`src/rtl/param_count_capture.sv`:
```
// Parametrised up/down modulo counter with one-shot stop, synchronous load,
// capture register with valid flag and a registered terminal-count pulse.
module param_count_capture #(
    parameter int unsigned       WIDTH    = 8,
    parameter bit                AUTO_CAP = 1'b1,
    parameter logic [WIDTH-1:0]  RST_VAL  = '0
) (
    input  logic             clk,
    input  logic             rst_n,
    input  logic             count,
    input  logic             dir,
    input  logic             one_shot,
    input  logic             load,
    input  logic [WIDTH-1:0] load_val,
    input  logic [WIDTH-1:0] mod_val,
    input  logic             capture,
    output logic [WIDTH-1:0] cnt,
    output logic             q,
    output logic [WIDTH-1:0] reg_out,
    output logic             reg_valid,
    output logic             done
);

    typedef enum logic {RUN, DONE} state_t;

    state_t           state;
    logic             clamp_pend;
    logic [WIDTH-1:0] cur;
    logic [WIDTH-1:0] load_clamped;
    logic             run_en;
    logic             term;
    logic             cap_en;

    // The reset value is a constant; it is clamped against mod_val on the
    // first cycle after reset so the async reset path stays constant.
    always_comb begin
        cur          = (clamp_pend && (cnt > mod_val)) ? mod_val : cnt;
        load_clamped = (load_val > mod_val) ? mod_val : load_val;
        run_en       = count && (state == RUN);
        term         = run_en && !load && (dir ? (cur == '0) : (cur == mod_val));
        cap_en       = capture || (AUTO_CAP && term);
    end

    always_ff @(posedge clk or negedge rst_n) begin
        if (!rst_n) begin
            state      <= RUN;
            done       <= 1'b0;
            cnt        <= RST_VAL;
            q          <= 1'b0;
            reg_out    <= '0;
            reg_valid  <= 1'b0;
            clamp_pend <= 1'b1;
        end else begin
            clamp_pend <= 1'b0;
            q          <= term;

            if (cap_en) begin
                reg_out   <= cur;
                reg_valid <= 1'b1;
            end

            if (load) begin
                cnt   <= load_clamped;
                state <= RUN;
                done  <= 1'b0;
            end else if (term && !one_shot) begin
                cnt <= dir ? mod_val : '0;
            end else if (term) begin
                cnt   <= cur;
                state <= DONE;
                done  <= 1'b1;
            end else if (run_en) begin
                // Natural 2^WIDTH overflow when mod_val was lowered below cnt.
                cnt <= dir ? (cur - WIDTH'(1)) : (cur + WIDTH'(1));
            end else begin
                cnt <= cur;
            end
        end
    end

endmodule

```
`config.mk`:
```
export PLATFORM = ihp-sg13g2
export DESIGN_NAME = param_count_capture
export DESIGN_NICKNAME = d
export VERILOG_FILES = /design/src/rtl/param_count_capture.sv
export SDC_FILE = /design/constraint.sdc
export NUM_CORES = 1
export LEC_CHECK = 0
export ABC_AREA = 1
export BUFFER_PORTS_ARGS = -buffer_cell sg13g2_buf_4
export CORE_MARGIN = 24
export CORE_UTILIZATION = 40
export CTS_CLUSTER_SIZE = 6
export DETAILED_ROUTE_END_ITERATION = 12
export HOLD_SLACK_MARGIN = 0.03
export PLACE_DENSITY_LB_ADDON = 0.3
export SKIP_LAST_GASP = 1
export SLEW_MARGIN = 10
export SYNTH_ARGS = -nofsm -noshare
export SYNTH_HDL_FRONTEND = slang
export SYNTH_SLANG_ARGS = --single-unit
```
`constraint.sdc`:
```
create_clock -name clk -period 3.15 [get_ports clk]
set_clock_uncertainty 0.1 [all_clocks]
set_input_delay 0.7875 -clock clk [delete_from_list [all_inputs] [get_ports clk]]
set_output_delay 0.7875 -clock clk [all_outputs]
set_load 0.1 [all_outputs]
```
== Yosys cells after proc, flatten, opt, wreduce, memory -nomap -nowiden ==
Cells that the tools add are included.

* Bits in latches: 0
* Output and inout port bits: 19
* Input bits: 23
* Bits in registers: 20
* Word-level logic and storage cells: 36
* Memory bits (read-only): 0
* RAM bits: 0
* Memories kept: 0

* Bitwise operators: 1
* Mux-type cells: 12
* Order comparisons: 2
* Shift operators: 0
* Equality and inequality tests: 2
* Divide/modulo/power cells: 0
* Reductions and logical operators: 11
* Add/sub/neg operators: 2
* $mul: 0

{| class="wikitable"
|+ Operators with widths
! operator !! number
|-
| 8-bit 2-to-1 mux || 8
|-
| 8-bit > comparator || 2
|-
| 8-bit by 1-bit adder with 8-bit output, second input constant || 1
|-
| 8-bit equality test || 1
|-
| 8-bit logical NOT || 1
|-
| 8-bit by 1-bit subtractor with 8-bit output, second input constant || 1
|-
| 1-bit logical AND || 5
|-
| 1-bit 2-to-1 mux || 4
|-
| 1-bit logical NOT || 2
|-
| 2-bit inequality test, second input constant || 1
|-
| 2-bit AND reduction || 1
|-
| 2-bit nonzero test || 1
|-
| 1-bit logical OR || 1
|-
| 1-bit NOT || 1
|}

== Depth between registers and ports, before layout ==
Gate-level depths: netlist of run 1.

* Depth in word-level cells: 9
* Mapped depth: 26

== Least setup slack after synthesis of run 1 ==
Ideal clock, no wire load.

* Path type: input port to flip-flop
* Start point: input mod_val[7]
* End point: register cnt[2]
* Required time: 2.933 ns
* Stages: 20
* Library setup time: 0.117 ns
* Arrival time: 2.380 ns
* Slack: 0.553 ns
* Cell sequence: xnor2_1 > nand3_1 > nor2_2 > nand2_2 > nand2_2 > nand3_1 > buf_4 > nand2_1 > o21ai_1 > nor3_2 > nand2_2 > nand2_2 > nand2_2 > nor2_2 > inv_2 > nor2_2 > inv_2 > o21ai_1 > nand2_1 > nand2_1

* Longest elaborated chain between the ends: 9
* Elaborated cells on any way between the ends: 17

{| class="wikitable"
|+ RTL lines
! what !! line !! text
|-
| start, declared || 15 || <nowiki>input logic [WIDTH-1:0] mod_val,</nowiki>
|-
| 8-bit > comparator || 37 || <nowiki>cur = (clamp_pend && (cnt > mod_val)) ? mod_val : cnt;</nowiki>
|-
| 1-bit logical AND || 37 ||
|-
| 8-bit 2-to-1 mux || 37 ||
|-
| 8-bit by 1-bit adder with 8-bit output, or another cell as far along || 74 || <nowiki>cnt <= dir ? (cur - WIDTH'(1)) : (cur + WIDTH'(1));</nowiki>
|-
| 8-bit 2-to-1 mux or 1-bit 2-to-1 mux (tied branches) || 74, 40 ||
|-
| 8-bit 2-to-1 mux or 1-bit logical AND (tied branches) || 72, 40 ||
|-
| 8-bit 2-to-1 mux or 1-bit logical AND (tied branches) || 68, 66 ||
|-
| 8-bit 2-to-1 mux || 66 || <nowiki>end else if (term && !one_shot) begin</nowiki>
|-
| 8-bit 2-to-1 mux * || 62 || <nowiki>if (load) begin</nowiki>
|-
| end signal, assigned || 63 || <nowiki>cnt <= load_clamped;</nowiki>
|-
| end signal, assigned || 67 || <nowiki>cnt <= dir ? mod_val : '0;</nowiki>
|-
| end signal, assigned || 69 || <nowiki>cnt <= cur;</nowiki>
|-
| end, declared || 17 || <nowiki>output logic [WIDTH-1:0] cnt,</nowiki>
|}

Mark *: on every way between the ends. The rest lies on a longest branch, timed or not.
A chain may end at the register's enable or synchronous reset.

== Worst setup path after layout of run 1 ==
* Start point: input mod_val[7]
* End point: register cnt[0]

Same word-level chain as after synthesis.

==> results of run 1 <==
final timing paths:
kind                                               to  slack [ns]  cells past startpoint
worst max-delay path                 cnt[0]$_DFF_PN0_        0.31                     22
worst min-delay path            reg_valid$_DFFE_PN0P_        0.19                      1
worst max register to register       cnt[0]$_DFF_PN0_        0.73                     21
worst min register to register  reg_valid$_DFFE_PN0P_        0.19                      1
max in group asynchronous            cnt[3]$_DFF_PN0_        1.92                      2
min in group asynchronous                 q$_DFF_PN0_        0.70                      1
flip-flops by register name, indices dropped and copies added (netlist names):
| name | count |
|---|---|
| cnt | 8 |
| reg_out | 8 |
| clamp_pend | 1 |
| q | 1 |
| reg_valid | 1 |
| state | 1 |
report_power, final:
group,internal [W],switching [W]
Sequential,0.000400,0.0000237
Combinational,0.000163,0.000345
Clock,0.0000584,0.0000586
Total,0.000622,0.000428
metrics by stage:
stage | power [W] | utilization
after floorplan | 0.000799 | -
after global placement | 0.000935 | 0.513
after detailed placement | 0.000937 | 0.513
after CTS | 0.00106 | 0.523
after global routing | 0.00111 | 0.523
final | 0.00105 | 0.523
cell families after synthesis:
family / count (synthesis) / synth area share
and+or+nand+nor: 143 / 0.373
AOI/OAI and AO/OA: 58 / 0.173
buffers and inverters: 42 / 0.0885
DFF: 20 / 0.310
xor gates and xnor gates: 10 / 0.0460
muxes: 1 / 0.00632
other: 1 / 0.00230
synthesized netlist by cell type, types with 2 or more instances:
| master | count |
|---|---|
| nand2_1 | 86 |
| o21ai_1 | 30 |
| inv_1 | 29 |
| a21oi_1 | 20 |
| dfrbpq_1 | 20 |
| nand3_1 | 11 |
| nor2_1 | 11 |
| nand2_2 | 9 |
| xnor2_1 | 9 |
| inv_2 | 8 |
| a22oi_1 | 6 |
| nor2b_1 | 6 |
| nor2_2 | 5 |
| nand2b_1 | 4 |
| nand4_1 | 4 |
| nor2b_2 | 3 |
| buf_2 | 2 |
cell usage in the layout, fill, tap and decap left out:
cell type / Yosys / final
a21oi_1: 20 / 20
a21oi_2: 1 / 1
a221oi_1: 1 / 1
a22oi_1: 6 / 6
and3_1: 1 / 1
buf_1: 1 / 12
buf_2: 2 / 1
buf_4: 1 / 46
dfrbpq_1: 20 / 20
inv_1: 29 / 29
inv_2: 8 / 8
mux2_2: 1 / 1
nand2_1: 86 / 86
nand2_2: 9 / 9
nand2b_1: 4 / 4
nand3_1: 11 / 11
nand3b_1: 1 / 1
nand4_1: 4 / 4
nor2_1: 11 / 11
nor2_2: 5 / 5
nor2b_1: 6 / 6
nor2b_2: 3 / 3
nor3_1: 1 / 1
nor3_2: 1 / 1
o21ai_1: 30 / 30
tiehi: 1 / 1
xnor2_1: 9 / 9
xor2_1: 1 / 1
routing by layer:
metal | track usage | vias up
Metal1 | - | 1008
Metal5 | 0 | -
Metal2 | 0.130 | 793
Metal3 | 0.0868 | 19
Metal4 | 0 | 0
worst max-delay path, stage by stage:
cell,delay (ns)
buf_4,0.08
xnor2_1,0.09
nand3_1,0.14
nor2_2,0.13
nand2_2,0.07
nand2_2,0.06
nand3_1,0.21
nand2_1,0.11
nand2_1,0.09
inv_1,0.09
nand2_1,0.11
nor2_1,0.12
nand2_2,0.08
nand2_2,0.04
nand2_2,0.09
nor2_2,0.08
inv_2,0.04
nor2_2,0.14
inv_2,0.07
o21ai_1,0.09
nand2_1,0.07
nand2_1,0.04
area by class of cell:
cell class | instances | share of cell area
Multi-Input combinational cell | 212 | 0.490
Sequential cell | 20 | 0.254
Timing Repair Buffer | 54 | 0.179
Inverter | 37 | 0.0559
Clock buffer | 5 | 0.0188
Tie cell | 1 | 0.00188
==> impl_metrics.json, run 1 <==
{
  "gp_congestion": 0.483,
  "grt_pass1_vias": 1911,
  "tightest_slew_ns": 0.275,
  "hold_viol_final": 0,
  "drt_wl_total_um": 7080,
  "wl_per_cell_um": 21.5,
  "min_period_ns": 2.84,
  "dp_cells": 324,
  "path_clk_slew_ns": 0.04,
  "synth-warning-count": 1,
  "overflow": 0,
  "tritoncts": "done",
  "cts_resized": 0,
  "grt_setup_unrepaired": "false",
  "diodes": 0,
  "ctsHoldBuffers": 0,
  "vias_per_cell": 5.53,
  "firstDrtPassIters": 6,
  "synth_nets": 298,
  "antenna_found_initial": 0,
  "cts_sinks": 20,
  "seqCellArea_um2": 980,
  "synth-seq-cells": 20,
  "grt_pass1_wl_um": 11600,
  "dp_hpwl_um": 5900,
  "design_area_mm2": 0.00386,
  "finalHoldWorstSlack_ns": 0.189,
  "power_density_mw_per_mm2": 272,
  "hold_start": "reg_valid$_DFFE_PN0P_",
  "fmax_mhz": 352,
  "tns_ns": 0,
  "clk_latency_ns": 0.19,
  "vias": 1820,
  "min-delay-path-class": "flip-flop to flip-flop",
  "ir_worst_vdd_mv": 3.51,
  "fin_nets": 354,
  "ys.flop_type": "dfrbpq_1",
  "rows": 22,
  "fill_cells": 478,
  "wl_metal4_um": 73,
  "wl_metal3_um": 3290,
  "numPortBuffers": 41,
  "p_leak_nw": 236,
  "multi_input_area_mm2": 0.00189,
  "boundaryPins": 42,
  "area_delta_synth_final_pct": 22.2,
  "drtAntennaViolNets": 0,
  "cp-end-kind": "flip-flop",
  "cts_made_buffers": 5,
  "synthesis.area_mm2": 0.00316,
  "drv_fanout": 0,
  "fin_crit_sh": 0.903,
  "num_tap_cells": 0,
  "slew_violations": 0,
  "worstSetupStartpoint": "mod_val[7]",
  "yosysTopAreaCellShare": 0.310,
  "pre_cts_slack_ns": 0.185,
  "synth_cells": 275,
  "clockRootBuffer": "buf_4",
  "grt_max_degree": 9,
  "track_usage": 0.0531,
  "clockBufferDepth": 2,
  "fin_cells": 329,
  "wl_metal2_um": 3720,
  "start_util": 0.428,
  "required_ns": 3.12,
  "yosys.area.top_type": "dfrbpq_1",
  "drt_iter0_drc": 96,
  "drc": 0,
  "start_kind": "input port",
  "status": "complete, no violations",
  "path_class": "input port to flip-flop",
  "htree_levels": 2,
  "dieArea_mm2": 0.0187,
  "yosysSeqAreaShare": 0.310,
  "die_w_um": 137,
  "postCtsSetupBuffers": 0,
  "relSlewSlack": 0.890,
  "yosys-top-cells-area": "dfrbpq_1 (31%), nand2_1 (20%), o21ai_1 (8.6%)",
  "die_height_um": 137,
  "cap_viol_max_count": 0,
  "syn_avg_cell_area_um2": 11.5,
  "placed_cell_area_mm2": 0.00379,
  "synth_cell_types": 29,
  "post-route-worst-setup-slack_ns": 0.305,
  "finalSetupViolations": 0,
  "fp.coreArea_mm2": 0.00738,
  "critPathMaxFanout": 6,
  "crit_arrival_ns": 2.82,
  "layout-drive-gt1-share": 0.228,
  "top_layer": "Metal4",
  "rr_startpoint": "cnt[6]$_DFF_PN0_"
}
Power figures use the tool's default switching activity.
==> run 2, diff against run 1 <==
- CTS_BUF_LIST: unset -> sg13g2_buf_8
- clock period: 3.15 -> 2.7 ns (I/O delays scaled with it)
==> run 2 against run 1 <==
Compared with the run above:
- core utilization increased by 4.4 points
- hold slack got worse by 0.0068 ns
- register-to-register slack got worse by 0.24 ns
- critical path depth unchanged
- sequential power grew 17%
- die area is the same
- via count is 6.6% higher
- sequential cell count did not move
- largest cell class unchanged
- global-route usage barely moved
- clock power rose by 84%
- power increased by 29%
==> impl_metrics.json, run 2 (synthesized netlist as in run 1, its figures left out) <==
{
  "drc": 0,
  "htree_levels": 2,
  "wl_metal4_um": 112,
  "numPortBuffers": 41,
  "cts_sinks": 20,
  "dieArea_mm2": 0.0187,
  "area_delta_synth_final_pct": 32.6,
  "cap_viol_max_count": 0,
  "clk_latency_ns": 0.14,
  "fmax_mhz": 389,
  "slew_violations": 0,
  "grt_pass1_vias": 1951,
  "rows": 22,
  "crit_arrival_ns": 2.50,
  "p_clk_frac": 0.158,
  "dp_hpwl_um": 5980,
  "clockBufferDepth": 2,
  "critPathTopFamily": "simple AND/OR/NAND/NOR gates",
  "max_stage_delay_ns": 0.16,
  "fp.coreArea_mm2": 0.00738,
  "relSlewSlack": 0.902,
  "cts_made_buffers": 5,
  "final_common_cell": "nand2_1",
  "vias": 1940,
  "gp_congestion": 0.478,
  "grt_pass1_wl_um": 11700,
  "critPathMaxFanout": 7,
  "wl_metal2_um": 3970,
  "min_period_ns": 2.57,
  "p_leak_nw": 219,
  "firstDrtPassIters": 4,
  "tns_ns": 0,
  "swShare": 0.388,
  "die_height_um": 137,
  "power_switching_w": 0.000527,
  "start_kind": "input port",
  "path_clk_slew_ns": 0.03,
  "diodes": 0,
  "pwr-share-comb": 0.477,
  "status": "complete, no violations",
  "drv_fanout": 0,
  "p_seq_frac": 0.365,
  "tightest_slew_ns": 0.246,
  "antenna_found_initial": 0,
  "power_density_mw_per_mm2": 324,
  "clockRootBuffer": "buf_8",
  "ir_worst_vdd_mv": 9.14,
  "wl_metal3_um": 3260,
  "path_cells": "buf_4 -> xnor2_1 -> nand3_1 -> nor2_2 -> nand2_2 -> nand2_2 -> nand3_1 -> buf_2 -> buf_8 -> a21oi_2 -> nand2_2 -> nor2_2 -> nand2_2 -> nand2_2 -> nand2_2 -> nor2_2 -> inv_2 -> nor2_2 -> inv_2 -> o21ai_1 -> nand2_1 -> nand2_1",
  "tritoncts": "done",
  "finalSetupViolations": 0,
  "num_tap_cells": 0,
  "finish.utilization": 0.567,
  "layout-drive-gt1-share": 0.264,
  "ctsHoldBuffers": 0,
  "design_area_mm2": 0.00419,
  "fin_crit_sh": 0.952,
  "fill_cells": 461,
  "boundaryPins": 42,
  "vias_per_cell": 5.45,
  "drtAntennaViolNets": 0,
  "largestRegisters": "cnt (8), reg_out (8)",
  "die_w_um": 137,
  "min-delay-path-class": "flip-flop to flip-flop",
  "path_class": "input port to flip-flop",
  "cp_num_buf_inv": 5,
  "track_usage": 0.0534,
  "cp-end-kind": "flip-flop",
  "grt_max_degree": 9,
  "p_int_w": 0.000830,
  "dp_cells": 338,
  "finalHoldWorstSlack_ns": 0.182,
  "final_cell_mix": "nand2_1 (79), buf_4 (41), buf_1 (32), o21ai_1 (30), inv_1 (29)",
  "wl_per_cell_um": 20.6,
  "fin_cells": 356,
  "drt_wl_total_um": 7340,
  "cp_common_cell": "nand2_2",
  "required_ns": 2.63,
  "fin_nets": 381,
  "placed_cell_area_mm2": 0.00391,
  "hold_viol_final": 0,
  "overflow": 0,
  "start_util": 0.428,
  "drt_iter0_drc": 123,
  "slowest_stage": "nand3_1"
}
## run 2: final cells by class
class                   instances  area [um^2]  area share
flip-flops and latches         20          980       0.234
tie cells                       1         7.26     0.00173
repair buffers                 81          929       0.222
inverters                      37          216      0.0516
multi-input cells             212         1940       0.463
clock buffers                   5          118      0.0282
## run 2: worst register-to-register path: cells and delay by family, from the launching register on
family / cells / stage delay (ns)
buffers and inverters: 4 / 0.31
XOR/XNOR: 1 / 0.12
flip-flops: 1 / 0.23
AND/OR/NAND/NOR: 14 / 1.15
AO/OA/AOI/OAI: 2 / 0.20
## run 2: power groups by stage
| stage | Sequential, W | Clock (W) | Combinational, W |
|---|---|---|---|
| floorplan | 0.000682 | 0 | 0.000250 |
| global placement | 0.000498 | 0 | 0.000611 |
| detailed placement | 0.000498 | 0 | 0.000616 |
| CTS | 0.000495 | 0.000218 | 0.000619 |
| global route | 0.000502 | 0.000232 | 0.000700 |
| finish | 0.000495 | 0.000215 | 0.000647 |
## run 2: stage by stage
step	total power, W	setup WS [ns]
after floorplan	0.000932	0.215
after global placement	0.00111	-0.0283
after detailed placement	0.00111	-0.0398
after CTS	0.00133	0.103
after global routing	0.00143	-0.0119
final	0.00136	0.130
## run 2: worst paths after layout
kind	end	cells past startpoint	slack [ns]	from
min in group asynchronous	reg_out[6]$_DFFE_PN0P_	1	0.63	rst_n
max reg2reg	cnt[0]$_DFF_PN0_	21	0.49	cnt[6]$_DFF_PN0_
max	cnt[0]$_DFF_PN0_	22	0.13	mod_val[6]
min reg2reg	reg_valid$_DFFE_PN0P_	1	0.18	reg_valid$_DFFE_PN0P_
min	reg_valid$_DFFE_PN0P_	1	0.18	reg_valid$_DFFE_PN0P_
max in group asynchronous	cnt[4]$_DFF_PN0_	2	1.56	rst_n
## run 2: timing repair
item,4_1_cts,5_1_grt
setup buffers,0,13
resized for setup,0,15
endpoints found under the hold margin,0,0
setup endpoints to repair,0,15
## run 2: per-layer routing
metal   GRT usage  vias to the layer above  part of all wire
Metal1          -                     1061                 -
Metal2      0.131                      853              0.54
Metal3     0.0875                       26              0.44
Metal4          0                        0             0.015
Metal5          0                        -                 0
==> run 3, diff against run 2 <==
- ABC_AREA: 1 -> 0
==> run 3 against run 2 <==
Compared with the run above:
- synthesized cell count down 11%
- largest cell class unchanged
- combinational power down 4.2%
- critical path depth shrank 10
- highest routed layer unchanged
==> impl_metrics.json, run 3 <==
{
  "synth_comb_area_leader": "simple AND/OR/NAND/NOR gates",
  "vias": 1905,
  "min-delay-path-class": "flip-flop to flip-flop",
  "finish.utilization": 0.514,
  "fill_cells": 491,
  "yosys-top-cells-area": "dfrbpq_1 (28%), mux2_1 (10%), o21ai_1 (6.6%)",
  "drv_fanout": 0,
  "fp.coreArea_mm2": 0.00805,
  "tritoncts": "done",
  "path_class": "input port to flip-flop",
  "synthSimpleGateAreaFrac": 0.313,
  "final_common_cell": "buf_4",
  "area_delta_synth_final_pct": 19.6,
  "rows": 23,
  "slowest_stage": "a221oi_1",
  "ctsHoldBuffers": 0,
  "power_w": 0.00136,
  "cp-end-kind": "flip-flop",
  "final_cell_mix": "buf_4 (41), o21ai_1 (25), nand2_1 (21), mux2_1 (20), dfrbpq_1 (20)",
  "cp_common_cell": "nor2_2",
  "synth_cell_types": 36,
  "hold_viol_final": 0,
  "clockBufferDepth": 2,
  "dieArea_mm2": 0.0199,
  "relSlewSlack": 0.845,
  "layout-drive-gt1-share": 0.211,
  "slew_violations": 0,
  "ys.flop_type": "dfrbpq_1",
  "path_clk_slew_ns": 0.02,
  "antenna_found_initial": 0,
  "die_w_um": 141,
  "required_ns": 2.62,
  "wl_metal3_um": 3750,
  "gr-usage-metal3": 0.0945,
  "dp_hpwl_um": 6650,
  "diodes": 0,
  "synthMostInstantiatedCell": "o21ai_1",
  "critPathMaxFanout": 8,
  "die_height_um": 141,
  "status": "complete, no violations",
  "cts_resized": 0,
  "synthesis.area_mm2": 0.00346,
  "tightest_slew_ns": 0.390,
  "synth-seq-cells": 20,
  "start_kind": "input port",
  "post-route-worst-setup-slack_ns": 0.181,
  "gp_congestion": 0.506,
  "drc": 0,
  "wl_metal2_um": 3980,
  "drt_wl_total_um": 7920,
  "cts_made_buffers": 5,
  "syn_avg_cell_area_um2": 14.1,
  "overflow": 0,
  "max_stage_delay_ns": 0.28,
  "muxShareOfSynthArea": 0.134,
  "synth_common_cells": "o21ai_1 (25), nand2_1 (21), dfrbpq_1 (20), mux2_1 (20), nor2_1 (16)",
  "crit_arrival_ns": 2.44,
  "finalSetupViolations": 0,
  "yosys.area.top_type": "dfrbpq_1",
  "min_period_ns": 2.52,
  "synth_compound_area_frac": 0.160,
  "p_leak_nw": 266,
  "pre_cts_slack_ns": 0.0406,
  "globalRoutemetal4Util": 0,
  "clockRootBuffer": "buf_8",
  "path_cells": "buf_4 -> xor2_1 -> a21oi_1 -> a221oi_1 -> nor2_2 -> or4_1 -> a22oi_1 -> o21ai_1 -> nor2_2 -> or2_1 -> buf_2 -> mux2_1",
  "synth_cells": 246,
  "fmax_mhz": 397,
  "track_usage": 0.0558,
  "wl_per_cell_um": 26.6,
  "numPortBuffers": 41,
  "wl_metal4_um": 192,
  "start_util": 0.430,
  "postCtsSetupBuffers": 0,
  "htree_levels": 2,
  "grt_setup_unrepaired": "false",
  "ir_worst_vdd_mv": 1.70,
  "fin_crit_sh": 0.933,
  "power_density_mw_per_mm2": 328,
  "cap_viol_max_count": 0,
  "synth_nets": 269,
  "synth-warning-count": 1,
  "num_tap_cells": 0,
  "grt_pass1_vias": 1987,
  "metal2_usage": 0.133,
  "drt_iter0_drc": 94,
  "clk_latency_ns": 0.14,
  "largestRegisters": "cnt (8), reg_out (8)",
  "grt_pass1_wl_um": 12600,
  "yosysSeqAreaShare": 0.283,
  "cp_num_buf_inv": 2,
  "synth_xor_area_frac": 0.0503,
  "boundaryPins": 42,
  "yosysTopAreaCellShare": 0.283,
  "cts_sinks": 20,
  "fin_nets": 323,
  "grt_busiest_layer": "Metal2",
  "critPathTopFamily": "compound AO/OA/AOI/OAI gates",
  "vias_per_cell": 6.39,
  "firstDrtPassIters": 4,
  "grt_max_degree": 9,
  "drtAntennaViolNets": 0,
  "tns_ns": 0
}
==> run 3: final cells by class <==
class / count / area [um^2] / area share
tie cells: 1 / 7.26 / 0.00175
inverters: 10 / 54.4 / 0.0131
multi-input cells: 206 / 2270 / 0.549
clock buffers: 5 / 118 / 0.0285
repair buffers: 56 / 708 / 0.171
flip-flops and latches: 20 / 980 / 0.237
==> run 3: report_power, final <==
part	total [W]	internal [W]	switching [W]
sequential	0.000529	0.000483	0.0000456
combinational	0.000620	0.000218	0.000402
clock	0.000207	0.000136	0.0000712
==> run 3: layer usage <==
layer | vias to the layer above | part of all wire
Metal5 | - | 0
Metal4 | 0 | 0.024
Metal3 | 39 | 0.47
Metal2 | 869 | 0.50
Metal1 | 997 | -
==> run 3: logic make-up after synthesis <==
group	Yosys count
AOI/OAI and AO/OA	53
xor gates and xnor gates	12
buffers and inverters	19
DFF	20
muxes	25
other	1
and+or+nand+nor	116
==> run 3: worst paths after layout <==
path | startpoint | to | slack, ns | cells after the start
worst min-delay path | reg_valid$_DFFE_PN0P_ | reg_valid$_DFFE_PN0P_ | 0.21 | 1
max in group asynchronous | rst_n | cnt[4]$_DFF_PN0_ | 1.58 | 2
worst max register to register | cnt[6]$_DFF_PN0_ | reg_out[3]$_DFFE_PN0P_ | 0.52 | 11
min in group asynchronous | rst_n | reg_out[2]$_DFFE_PN0P_ | 0.64 | 1
worst max-delay path | mod_val[6] | reg_out[3]$_DFFE_PN0P_ | 0.18 | 12
worst min register to register | reg_valid$_DFFE_PN0P_ | reg_valid$_DFFE_PN0P_ | 0.21 | 1
==> run 3: metrics by stage <==
stage / cells / hold WS, ns / instance area, um^2
2_1_floorplan: 246 / 0.486 / 3460
3_3_place_gp: 293 / 0.204 / 4020
3_5_place_dp: 293 / 0.208 / 4020
4_1_cts: 298 / 0.216 / 4140
5_1_grt: 298 / 0.222 / 4140
6_report: 298 / 0.212 / 4140
